==> config.mk <==
export PLATFORM = asap7
export DESIGN_NAME = apb_reg_slave
export DESIGN_NICKNAME = d
export VERILOG_FILES = /design/src/rtl/apb_reg_slave.sv
export SDC_FILE = /design/constraint.sdc
export NUM_CORES = 1
export LEC_CHECK = 0
export ABC_AREA = 1
export BUFFER_PORTS_ARGS = -buffer_cell BUFx2_ASAP7_75t_R
export CAP_MARGIN = 15
export CORE_MARGIN = 2
export CORE_UTILIZATION = 35
export CORNER = BC
export DETAILED_ROUTE_END_ITERATION = 7
export MAX_ROUTING_LAYER = M5
export PLACE_DENSITY = 0.61
export RECOVER_POWER = 50
export SYNTH_ARGS = -nofsm -noshare
export SYNTH_HDL_FRONTEND = slang
export SYNTH_SLANG_ARGS = --single-unit
==> constraint.sdc <==
# times in ps, capacitances in fF
create_clock -name clk -period 290 [get_ports clk]
set_input_delay 58 -clock clk [delete_from_list [all_inputs] [get_ports clk]]
set_output_delay 58 -clock clk [all_outputs]
set_load 0.5 [all_outputs]
==> src/rtl/apb_reg_slave.sv <==
// APB slave with four 32-bit registers (index 0 = read-only ID) and a programmable wait count.
// Define APB_REG_SLAVE_PSLVERR_EN to report pslverr_o on misses and ID writes.
module apb_reg_slave #(
    parameter logic [31:0] BASE_ADDR   = 32'hDEAD_CAF0,
    parameter int unsigned WAIT_CYCLES = 1,
    parameter logic [31:0] ID_VALUE    = 32'h0A9B_0001
) (
    input  logic        clk,
    input  logic        reset,
    input  logic        psel_i,
    input  logic        penable_i,
    input  logic [31:0] paddr_i,
    input  logic        pwrite_i,
    input  logic [31:0] pwdata_i,
    output logic        pready_o,
    output logic [31:0] prdata_o,
    output logic        pslverr_o
);

    typedef enum logic {
        ST_IDLE   = 1'b0,
        ST_ACCESS = 1'b1
    } state_t;

    localparam logic [2:0]  WAIT_INIT = 3'(WAIT_CYCLES);
    localparam logic [27:0] BASE_TAG  = BASE_ADDR[31:4];

    state_t      state, state_nxt;
    logic [2:0]  wait_cnt;
    logic [29:0] cap_addr;
    logic        cap_write;
    logic [31:0] cap_wdata;
    logic [31:0] reg1, reg2, reg3;

    logic        setup, ready, done, hit, err;
    logic [1:0]  idx;
    logic [31:0] rd_sel;
    logic        unused_addr_lsbs;

    // Byte-lane address bits carry no meaning in a word-wide register window.
    assign unused_addr_lsbs = ^paddr_i[1:0];

    assign setup = psel_i & ~penable_i;
    assign ready = (state == ST_ACCESS) & psel_i & (wait_cnt == 3'd0);
    assign done  = ready & penable_i;
    assign hit   = (cap_addr[29:2] == BASE_TAG);
    assign idx   = cap_addr[1:0];

`ifdef APB_REG_SLAVE_PSLVERR_EN
    assign err = ~hit | (cap_write & (idx == 2'd0));
`else
    assign err = 1'b0;
`endif

    // State register
    always_ff @(posedge clk) begin
        if (reset) state <= ST_IDLE;
        else       state <= state_nxt;
    end

    // Next-state logic; dropping psel_i in the access phase aborts the transfer
    always_comb begin
        state_nxt = state;
        case (state)
            ST_IDLE:   if (setup) state_nxt = ST_ACCESS;
            ST_ACCESS: if (!psel_i || done) state_nxt = ST_IDLE;
            default:   state_nxt = ST_IDLE;
        endcase
    end

    // Output logic
    always_comb begin
        pready_o  = ready;
        pslverr_o = done & err;
        prdata_o  = 32'h0;
        if (done && !cap_write && hit && !err) prdata_o = rd_sel;
    end

    // Request capture and wait counter
    always_ff @(posedge clk) begin
        if (reset) begin
            wait_cnt  <= 3'd0;
            cap_addr  <= 30'h0;
            cap_write <= 1'b0;
            cap_wdata <= 32'h0;
        end else if (state == ST_IDLE && setup) begin
            wait_cnt  <= WAIT_INIT;
            cap_addr  <= paddr_i[31:2];
            cap_write <= pwrite_i;
            cap_wdata <= pwdata_i;
        end else if (state == ST_ACCESS && wait_cnt != 3'd0) begin
            wait_cnt  <= wait_cnt - 3'd1;
        end
    end

    // Register file; index 0 is the constant ID and ignores writes
    always_ff @(posedge clk) begin
        if (reset) begin
            reg1 <= 32'h0;
            reg2 <= 32'h0;
            reg3 <= 32'h0;
        end else if (done && cap_write && hit) begin
            case (idx)
                2'd1:    reg1 <= cap_wdata;
                2'd2:    reg2 <= cap_wdata;
                2'd3:    reg3 <= cap_wdata;
                default: ;
            endcase
        end
    end

    always_comb begin
        case (idx)
            2'd0:    rd_sel = ID_VALUE;
            2'd1:    rd_sel = reg1;
            2'd2:    rd_sel = reg2;
            default: rd_sel = reg3;
        endcase
    end

endmodule

* Word level (Yosys, flattened, before mapping) *
Cells that the tools add are included.

operators by class
  eq/ne operators = 4
  bitwise gates (word level) = 6
  reduce and logical (&&, ||, !) cells = 17
  multiplexer cells = 7
  $add $sub $neg = 1

operators by type and width
  kind                                                                count
  32-bit case mux with 3 select lines                                 1
  32-bit 2-to-1 mux                                                   1
  28-bit == test, second input constant                               1
  1-bit logical AND                                                   6
  2-bit AND reduction                                                 3
  1-bit bitwise AND                                                   4
  2-bit == test, second input constant                                2
  1-bit 2-to-1 mux                                                    4
  3-bit logical NOT                                                   1
  3-bit nonzero test                                                  1
  3-bit by 1-bit subtractor with 3-bit output, second input constant  1
  2-bit by 1-bit == test with 1-bit output, second input constant     1
  1-bit logical NOT                                                   2
  2-bit logical NOT                                                   1
  1-bit NOT                                                           2
  1-bit case mux with 2 select lines                                  1
  2-bit nonzero test                                                  1
  2-bit OR reduction                                                  1
  1-bit logical OR                                                    1

storage, ports and cells
  output and inout bits = 34
  logic and storage cells = 44
  register bits after elaboration = 163

* Longest topological paths before layout *
Gate-level depths: netlist (run 1).

  depth after elaboration = 6
  gate-level depth with buffers = 11
  mapped depth without buffers = 9

* Worst setup path after synthesis (run 1) *
Ideal clock, no wire load.

  kind = register -> output
  from = register cap_addr[1]
  to = output port prdata_o[30]
  path buffers = 3
  data required time = 232.0 ps
  setup slack = 61.1 ps
  arrival = 170.9 ps
  stages on the path, launching flop included = 9
  cell sequence = DFFHQNx1 > BUFx2 > INVx1 > NOR2x1 > BUFx2 > BUFx3 > AOI22x1 > OA21x2 > NOR3x1

on the way
  cells in the longest elaborated chain, start to end = 3
  elaborated cells between the ends (all ways) = 5
  classes of those cells = 2 x eq/ne; 2 x mux; 1 x reduce/logical

RTL lines
  what                                     RTL line  RTL
  start: declaration                       30        logic [29:0] cap_addr;
  start signal: assignment                 88        cap_addr <= paddr_i[31:2];
  2-bit == test (tied with other cells)    113       case (idx)
  32-bit case mux with 3 select lines (*)  113
  32-bit 2-to-1 mux (*)                    76        if (done && !cap_write && hit && !err) prdata_o = rd_sel;
  end: declaration                         16        output logic [31:0] prdata_o,

Every way passes the cells marked *; elsewhere a longest branch is shown, timed or not.

* Final worst setup path (run 1) *
  from = register cap_addr[14]
  to = output port prdata_o[19]

on the way
  cells in the longest elaborated chain, start to end = 3

RTL lines
  what               RTL line  RTL
  28-bit == test     46        assign hit = (cap_addr[29:2] == BASE_TAG);
  1-bit logical AND  76
  32-bit 2-to-1 mux  76

No other way between the ends.

==> impl_metrics.csv, run 1 <==
group,metric,value,unit
status,status,"finished with violations",
status,violations,"setup timing",
run,cap_violations,0,
timing,hold_viol,0,
floorplanning,die_x,23.36,um
cts,htreeDepth,4,
setup_path,cp_max_fo,8,
route,ant_nets,0,
logic_synthesis,ys_top_cells_by_area,"DFFHQNx1, NAND3x1, OA21x2",
final_layout,nNetsFinal,1152,
timing,worst_slew_pin_slew,161.7,ps
setup_path,cp.required,232,ps
setup_path,critical_path.cell_chain,"NOR2x1 > AND3x1 > AND4x1 > NAND2x2 > BUFx12f > NOR3x1 > BUFx2",
timing,fin_worst_skew,5.069,ps
placement,gp_congestion,0.5707,
route,wl_m2,1.172,mm
placement,hpwl,1.863,mm
global_route,track_usage,8.242,%
global_route,grt_max_degree,85,
setup_path,crit_arrival,240,ps
global_route,grt_pass1_vias,8009,
logic_synthesis,yosysWarnings,1,
cts,cts_buffers,17,
route,wirelength,2.845,mm
timing,fin_ws,-7.612,ps
placement,placed_area,140.8,um^2
route,drc,0,
floorplanning,num_rows,71,
power,power,2.100,mW
logic_synthesis,syn_area,131.2,um^2
logic_synthesis,synth_top_cell_area_share,36.21,%
cts,cts_root_buffer,"BUFx4",
timing,finalCritPeriodShare,102.6,%
timing,setup_viol,32,
setup_path,cpPeakStageDelay,40,ps
timing,final_max_slew_viol_count,0,
cts,tritoncts,"built",
floorplanning,design.die.area,545.9,um^2
global_route,grt_pass1_wl,4.342,mm
placement,post-place-cells,1162,
cts,clock_latency,64,ps
logic_synthesis,synthesis.nets,1040,
logic_synthesis,synth_most_common_cell,"DFFHQNx1",
floorplanning,core-area,369.6,um^2
route,top_layer,"M5",
final_layout,final_layout_size_suffix_gt1_share,34.95,%
route,firstDrtPassIters,5,
logic_synthesis,synth-seq-cells,163,
placement,io_buffers,99,
timing,post-route-min-period,297.6,ps
setup_path,crit_path_end_kind,"output port",
logic_synthesis,synthArstFlopShare,0,%
cts,clkSinkCount,163,
final_layout,final_core_util,41.62,%
final_layout,synthToLayoutAreaGrowth,17.20,%
logic_synthesis,synth_ff_type,"DFFHQNx1",
final_layout,antennaDiodeCount,0,
setup_path,crit_family,"simple AND/OR/NAND/NOR gates",
floorplanning,start_util,35.52,%
route,vias,8702,
setup_path,worstPathBufferInverterCount,2,
route,routed-wl-m4,225,um
logic_synthesis,syn_inst,971,
timing,clock.fmax,3360,MHz
setup_path,startpoint_type,"register",
route,viasPerCell,7.029,
route,dr_wl_m3,1.368,mm
logic_synthesis,syn-mean-instance-area,0.1352,um^2
setup_path,crit_slowest_cell,"DFFHQNx1",
logic_synthesis,yosys.cell_types.count,30,
floorplanning,ios,103,
power,p_leak,99.91,nW
route,drtIter0Drc,143,
timing,max_slew_margin,49.46,%
logic_synthesis,seq_area_frac_synth,36.21,%
logic_synthesis,synth_common_cells,"DFFHQNx1, INVx1, OA21x2, AOI21x1, OAI21x1",
cts,clockBufferDepth,2,
final_layout,fillCellCount,1752,
floorplanning,die_y,23.36,um
cts,path_clk_slew,14,ps
setup_path,path_class,"reg2out",
worst_hold_path,hold_path_class,"in2reg",
timing,rsz0062_at_grt,"yes",
global_route,overflow,0,
final_layout,design_area,153.8,um^2
power,pwr_density_cell,13650,mW/mm^2
logic_synthesis,yosys.area.top_type,"DFFHQNx1",
route,wl_per_cell,2.298,um
power,ir_drop,5067,uV
final_layout,finalNonFillerCells,1238,
[report_power, final]
| group | leakage [nW] | internal [mW] | switching [mW] |
|---|---|---|---|
| logic | 66.8 | 0.104 | 0.142 |
| clock network | 6.26 | 0.626 | 0.336 |
| registers | 26.8 | 0.878 | 0.0132 |
[routing by layer]
layer  up-vias  track usage [%]
M1        3472                -
M6           0                -
M4          74            2.136
M2        4822            14.70
M7           -                -
M3         334            12.51
M5           0            1.480
[path summary, 6_finish.rpt]
| check | start | end | slack [ps] | cells after the start |
|---|---|---|---|---|
| setup / recovery | cap_addr[14] | prdata_o[19] | -8 | 7 |
| hold / removal | paddr_i[11] | cap_addr[9] | 13 | 2 |
| setup reg to reg | cap_addr[13] | reg2[15] | 14 | 11 |
| hold reg to reg | reg2[25] | reg2[25] | 44 | 3 |
[cell families after synthesis]
logic type | synth area share [%]
AOI/OAI and AO/OA | 32.22
buffers and inverters | 10.50
xor gates and xnor gates | 0.1222
other | 0.03333
DFF | 36.21
and+or+nand+nor | 20.92
[through the flow]
stage          setup slack (ps)  hold slack (ps)  setup TNS, ps
6_report                 -7.612            12.77         -162.7
5_1_grt                  -18.18            9.882         -498.5
4_1_cts                  -9.098            11.15         -243.4
3_5_place_dp              24.51            43.63              0
3_3_place_gp              24.22            43.42              0
2_1_floorplan             61.13            42.26              0
[cell usage in the layout (no fill, tap or decap), drive strengths merged]
cell    instances
AO21            1
OR3             1
AO22            1
TIELO           1
NAND2          32
OA21          121
AOI21          97
INV           153
NOR3           33
OA211          19
BUF           212
AO221           1
NOR2           18
AND4            3
XNOR2           1
AOI22          24
AND2            3
OR4             1
AND3           10
DFFHQN        163
OAI21          97
AOI221          6
NAND3          98
[flip-flops by register name (all words and copies together), names as in the netlist]
signal     cells
reg3          32
wait_cnt       3
cap_write      1
state          1
reg1          32
reg2          32
cap_addr      30
cap_wdata     32
[cell type report]
cell class,instances,area [um^2],share of cell area [%]
multi-input combinational,567,71.12,46.24
clock inverter,2,0.1458,0.09479
tie,1,0.04374,0.02844
timing repair buffer,182,17.69,11.50
sequential,163,47.57,30.93
clock buffer,30,6.415,4.171
tap,142,4.141,2.692
inverter,151,6.692,4.351
[timing repair]
item | CTS | global route
setup buffers | 27 | 10
endpoints found under the setup margin | 32 | 32
hold buffers | 0 | 0
resized for setup | 52 | 12
pin swaps | 4 | 11
cloned | 7 | 0
(Power assumes the default switching activity.)
==> run 2, diff against run 1 <==
--- a/config.mk
+++ b/config.mk
@@ -13,7 +13,7 @@
 export CORNER = BC
 export DETAILED_ROUTE_END_ITERATION = 7
 export MAX_ROUTING_LAYER = M5
-export PLACE_DENSITY = 0.61
+export PLACE_DENSITY_LB_ADDON = 0.15
 export RECOVER_POWER = 50
 export SYNTH_ARGS = -nofsm -noshare
 export SYNTH_HDL_FRONTEND = slang
==> run 2 against run 1 <==
Against the previous run:
- the run still ends with setup timing unresolved
- first-iteration DRC count is 22% lower
- cell count stayed put
- non-clock buffer count is 1 lower
- largest cell class unchanged
- largest power group unchanged
- highest routed layer unchanged
==> impl_metrics.csv, run 2 (synthesized netlist as in run 1, its figures left out) <==
group,metric,value,unit
status,status,"finished with violations",
status,violations,"setup timing",
timing,clock.fmax,3299,MHz
worst_hold_path,min_path_cells,2,
placement,hpwl,1.892,mm
run,cap_violations,0,
setup_path,crit_slowest_cell,"DFFHQNx1",
setup_path,cp_common_cell,"BUFx6f",
global_route,overflow,0,
route,vias,8658,
timing,fin_worst_skew,5.402,ps
setup_path,cpPeakStageDelay,41,ps
route,wl_per_cell,2.499,um
timing,finalCritPeriodShare,104.5,%
timing,worst_slew_pin_slew,244.1,ps
power,p_leak,99.50,nW
final_layout,nNetsFinal,1152,
final_layout,fillCellCount,1874,
route,dr_wl_m3,1.483,mm
global_route,grt_pass1_vias,7974,
route,routed-wl-m4,204,um
global_route,grt_pass1_wl,4.547,mm
route,viasPerCell,6.994,
floorplanning,start_util,35.52,%
setup_path,critical_path.cell_chain,"NOR2x1 > AND3x1 > AND4x2 > BUFx6f > NAND2x2 > BUFx6f > NOR3x1 > BUFx3",
cts,clkSinkCount,163,
final_layout,final_core_util,41.46,%
placement,post-place-cells,1164,
setup_path,startpoint_type,"register",
route,ant_nets,0,
timing,finalSetupTns,-272.1,ps
cts,cts.hold.buffers_added,0,
cts,htreeDepth,4,
setup_path,reg2reg_depth,10,
floorplanning,num_rows,71,
floorplanning,ios,103,
placement,gp_congestion,0.5631,
setup_path,path_class,"reg2out",
timing,max_slew_margin,23.73,%
placement,dpl_worst_slack,32.44,ps
final_layout,design_area,153.2,um^2
power,pwr_density_cell,13620,mW/mm^2
cts,cts_buffers,17,
final_layout,antennaDiodeCount,0,
placement,placed_area,140.6,um^2
route,wl_m2,1.296,mm
worst_hold_path,hold_path_class,"in2reg",
cts,path_clk_slew,16,ps
cts,clockBufferDepth,2,
timing,final_max_slew_viol_count,0,
route,firstDrtPassIters,3,
cts,cts_root_buffer,"BUFx4",
setup_path,crit_path_end_kind,"output port",
final_layout,final_cell_mix,"DFFHQNx1, INVx1, OA21x2",
floorplanning,core-area,369.6,um^2
timing,post-route-min-period,303.1,ps
timing,setup_viol,31,
route,drtIter0Drc,112,
global_route,track_usage,8.836,%
final_layout,synthToLayoutAreaGrowth,16.75,%
route,drc,0,
power,power,2.087,mW
final_layout,finalNonFillerCells,1238,
timing,fin_ws,-13.10,ps
cts,clock_latency,66,ps
setup_path,cp_max_fo,6,
timing,hold_viol,0,
final_layout,final_layout_size_suffix_gt1_share,35.13,%
cts,tritoncts,"built",
placement,io_buffers,99,
setup_path,cp.required,232,ps
route,wirelength,3.094,mm
timing,rsz0062_at_grt,"yes",
floorplanning,die_y,23.36,um
global_route,grt_max_degree,97,
power,ir_drop,4441,uV
final_layout,final_common_cell,"DFFHQNx1",
setup_path,crit_arrival,245,ps
floorplanning,die_x,23.36,um
timing,whs,11.82,ps
floorplanning,design.die.area,545.9,um^2
run 2: changes by cell type in the layout (fill, tap and decap cells not counted), sizes merged:
cell   delta
INV       +4
BUF       -5
NAND2     +1
run 2: power by group:
group | switching, mW | internal [mW]
Clock | 0.356 | 0.596
Combinational | 0.143 | 0.103
Sequential | 0.0128 | 0.877
run 2: worst paths after layout:
| check | startpoint | end | slack [ps] |
|---|---|---|---|
| worst max register to register | cap_addr[9] | reg1[3] | 10 |
| worst max-delay path | cap_addr[4] | prdata_o[27] | -13 |
| worst min-delay path | paddr_i[6] | cap_addr[4] | 12 |
| worst min register to register | reg3[17] | reg3[17] | 44 |
run 2: metal layers:
metal / vias to the layer above / part of all wire (%) / GRT usage [%]
M6: 0 / 0 / -
M3: 313 / 48 / 13.25
M4: 80 / 6.6 / 2.357
M1: 3474 / - / -
M5: 0 / 3.6 / 2.165
M7: - / 0 / -
M2: 4791 / 42 / 15.38
run 2: what timing repair did:
action / in CTS / in global routing
setup buffers: 23 / 7
pin swaps: 3 / 11
hold endpoints to repair: 0 / 0
endpoints found under the setup margin: 32 / 32
gates cloned: 8 / 4
gates resized for setup: 52 / 31
run 2: layout make-up:
cell class                      instances  area, um^2  share of cell area, %
Clock inverter                          6      0.5249                 0.3425
Timing Repair Buffer                  181       17.25                  11.26
Tap cell                              142       4.141                  2.702
Inverter                              151       6.707                  4.377
Sequential cell                       163       47.57                  31.05
Tie cell                                1     0.04374                0.02854
Multi-Input combinational cell        568       71.08                  46.38
Clock buffer                           26       5.919                  3.863
run 2: worst max-delay path: cells and delay by family, from the launching register on:
| kind | cells | cell delay, ps |
|---|---|---|
| buffers and inverters | 3 | 49 |
| flip-flops | 1 | 41 |
| AND/OR/NAND/NOR | 5 | 85 |
==> run 3, diff against run 2 <==
--- a/config.mk
+++ b/config.mk
@@ -14,7 +14,6 @@
 export DETAILED_ROUTE_END_ITERATION = 7
 export MAX_ROUTING_LAYER = M5
 export PLACE_DENSITY_LB_ADDON = 0.15
-export RECOVER_POWER = 50
 export SYNTH_ARGS = -nofsm -noshare
 export SYNTH_HDL_FRONTEND = slang
 export SYNTH_SLANG_ARGS = --single-unit
==> run 3 against run 2 <==
Against the previous run:
- the flow still finishes with violations (setup timing)
- total power about the same
- global-route usage unchanged
- combinational power about the same
- critical path depth stayed put
- sequential cell count is the same
- critical endpoint unchanged
- largest cell class unchanged
==> impl_metrics.csv, run 3 (synthesized netlist as in run 1, its figures left out) <==
group,metric,value,unit
status,status,"finished with violations",
status,violations,"setup timing",
final_layout,nNetsFinal,1152,
global_route,grtUsagem4,2.357,%
timing,post-route-min-period,303.8,ps
floorplanning,core-area,369.6,um^2
power,p_leak,100.6,nW
final_layout,seq_area,47.57,um^2
timing,whs,11.74,ps
final_layout,multiInputGateArea,71.28,um^2
power,p_comb_share,11.7,%
setup_path,cp.required,232,ps
global_route,grt_busiest_layer,"M2",
global_route,grt_pass1_vias,7974,
worst_hold_path,worstHoldStart,"paddr_i[6]",
setup_path,path_class,"reg2out",
floorplanning,die_x,23.36,um
setup_path,crit_path_end_kind,"output port",
final_layout,antennaDiodeCount,0,
cts,cts_buffers,17,
global_route,grt_max_degree,97,
global_route,track_usage,8.836,%
timing,hold_viol,0,
placement,dpl_worst_slack,32.44,ps
final_layout,final_cell_mix,"DFFHQNx1, INVx1, OA21x2",
placement,gp_congestion,0.5631,
global_route,grt_pass1_wl,4.547,mm
timing,final_max_slew_viol_count,0,
setup_path,reg2reg_from,"state",
floorplanning,ios,103,
power,power,2.087,mW
power,ir_drop,4440,uV
timing,max_slew_margin,15.54,%
global_route,use_m2,15.38,%
run,cap_violations,0,
floorplanning,design.die.area,545.9,um^2
final_layout,final_common_cell,"DFFHQNx1",
timing,fin_worst_skew,5.311,ps
timing,finalCritPeriodShare,104.7,%
final_layout,final_layout_size_suffix_gt1_share,35.58,%
cts,path_clk_slew,16,ps
placement,hpwl,1.892,mm
route,ant_nets,0,
power,p_seq_share,42.6,%
power,clock_power_share,45.6,%
route,firstDrtPassIters,4,
worst_hold_path,hold_path_class,"in2reg",
route,wirelength,3.095,mm
final_layout,final_core_util,41.65,%
global_route,overflow,0,
timing,rsz0062_at_grt,"yes",
cts,htreeDepth,4,
floorplanning,die_y,23.36,um
final_layout,fillCellCount,1873,
timing,finalSetupTns,-275.8,ps
timing,setup_viol,32,
cts,cts_root_buffer,"BUFx4",
cts,tritoncts,"built",
floorplanning,start_util,35.52,%
timing,worst_slew_pin_slew,270.3,ps
timing,fin_ws,-13.75,ps
route,viasPerCell,6.991,
power,switching_share,24.53,%
setup_path,startpoint_type,"register",
placement,io_buffers,99,
global_route,grt_util_m3,13.25,%
route,drtIter0Drc,112,
setup_path,cp_max_fo,6,
timing,clock.fmax,3292,MHz
setup_path,startpoint,"cap_addr[4]",
setup_path,crit_arrival,246,ps
route,vias,8655,
power,internal_power,1.575,mW
cts,clockBufferDepth,2,
route,drc,0,
final_layout,synthToLayoutAreaGrowth,17.26,%
power,net-switching-power,0.5119,mW
cts,clock_latency,66,ps
cts,clkSinkCount,163,
route,wl_per_cell,2.500,um
power,pwr_density_cell,13560,mW/mm^2
floorplanning,num_rows,71,
run 3: worst paths after layout:
kind,endpoint,slack [ps],depth (start not counted)
worst max-delay path,prdata_o[27],-14,8
worst min register to register,reg1[19],44,3
worst max register to register,cap_addr[24],42,6
worst min-delay path,cap_addr[4],12,2
run 3: cell type report:
cell class	count	area share, %
Tie cell	1	0.02842
Sequential cell	163	30.91
Clock inverter	6	0.3410
Timing Repair Buffer	181	11.49
Inverter	151	4.377
Tap cell	142	2.690
Clock buffer	26	3.846
Multi-Input combinational cell	568	46.32
run 3: power groups by stage:
stage / Combinational, mW / Sequential, mW / Clock, mW
2_1_floorplan: 0.177 / 0.916 / 0
3_3_place_gp: 0.221 / 0.917 / 0
3_5_place_dp: 0.222 / 0.917 / 0
4_1_cts: 0.238 / 0.891 / 0.963
5_1_grt: 0.257 / 0.890 / 0.991
6_report: 0.245 / 0.890 / 0.952
run 3: worst max-delay path: stages (launching register included):
cell and delay, ps:
DFFHQNx1 41, NOR2x1 13, AND3x1 20, AND4x2 31
BUFx6f 15, NAND2x2 13, BUFx6f 21, NOR3x1 9
BUFx3 13
run 3: what timing repair did:
action,4_1_cts,5_1_grt
setup buffers,23,7
gates resized for setup,52,31
hold endpoints to repair,0,0
pin swaps,3,11
endpoints found under the setup margin,32,32
cloned,8,4
hold buffers,0,0
run 3: routing by layer:
metal  routed length, um  part of all wire [%]  vias up
M7                     0                     0        -
M6                     0                     0        0
M5                   110                   3.6        0
M4                   207                   6.7       80
M3                  1482                    48      323
M2                  1293                    42     4779
M1                     -                     -     3473
run 3: through the flow:
step / cell area [um^2] / instances
after floorplan: 131.2 / 971
after detailed placement: 140.6 / 1164
after global routing: 153.9 / 1238
after CTS: 151.5 / 1227
after global placement: 140.6 / 1164
final: 153.9 / 1238
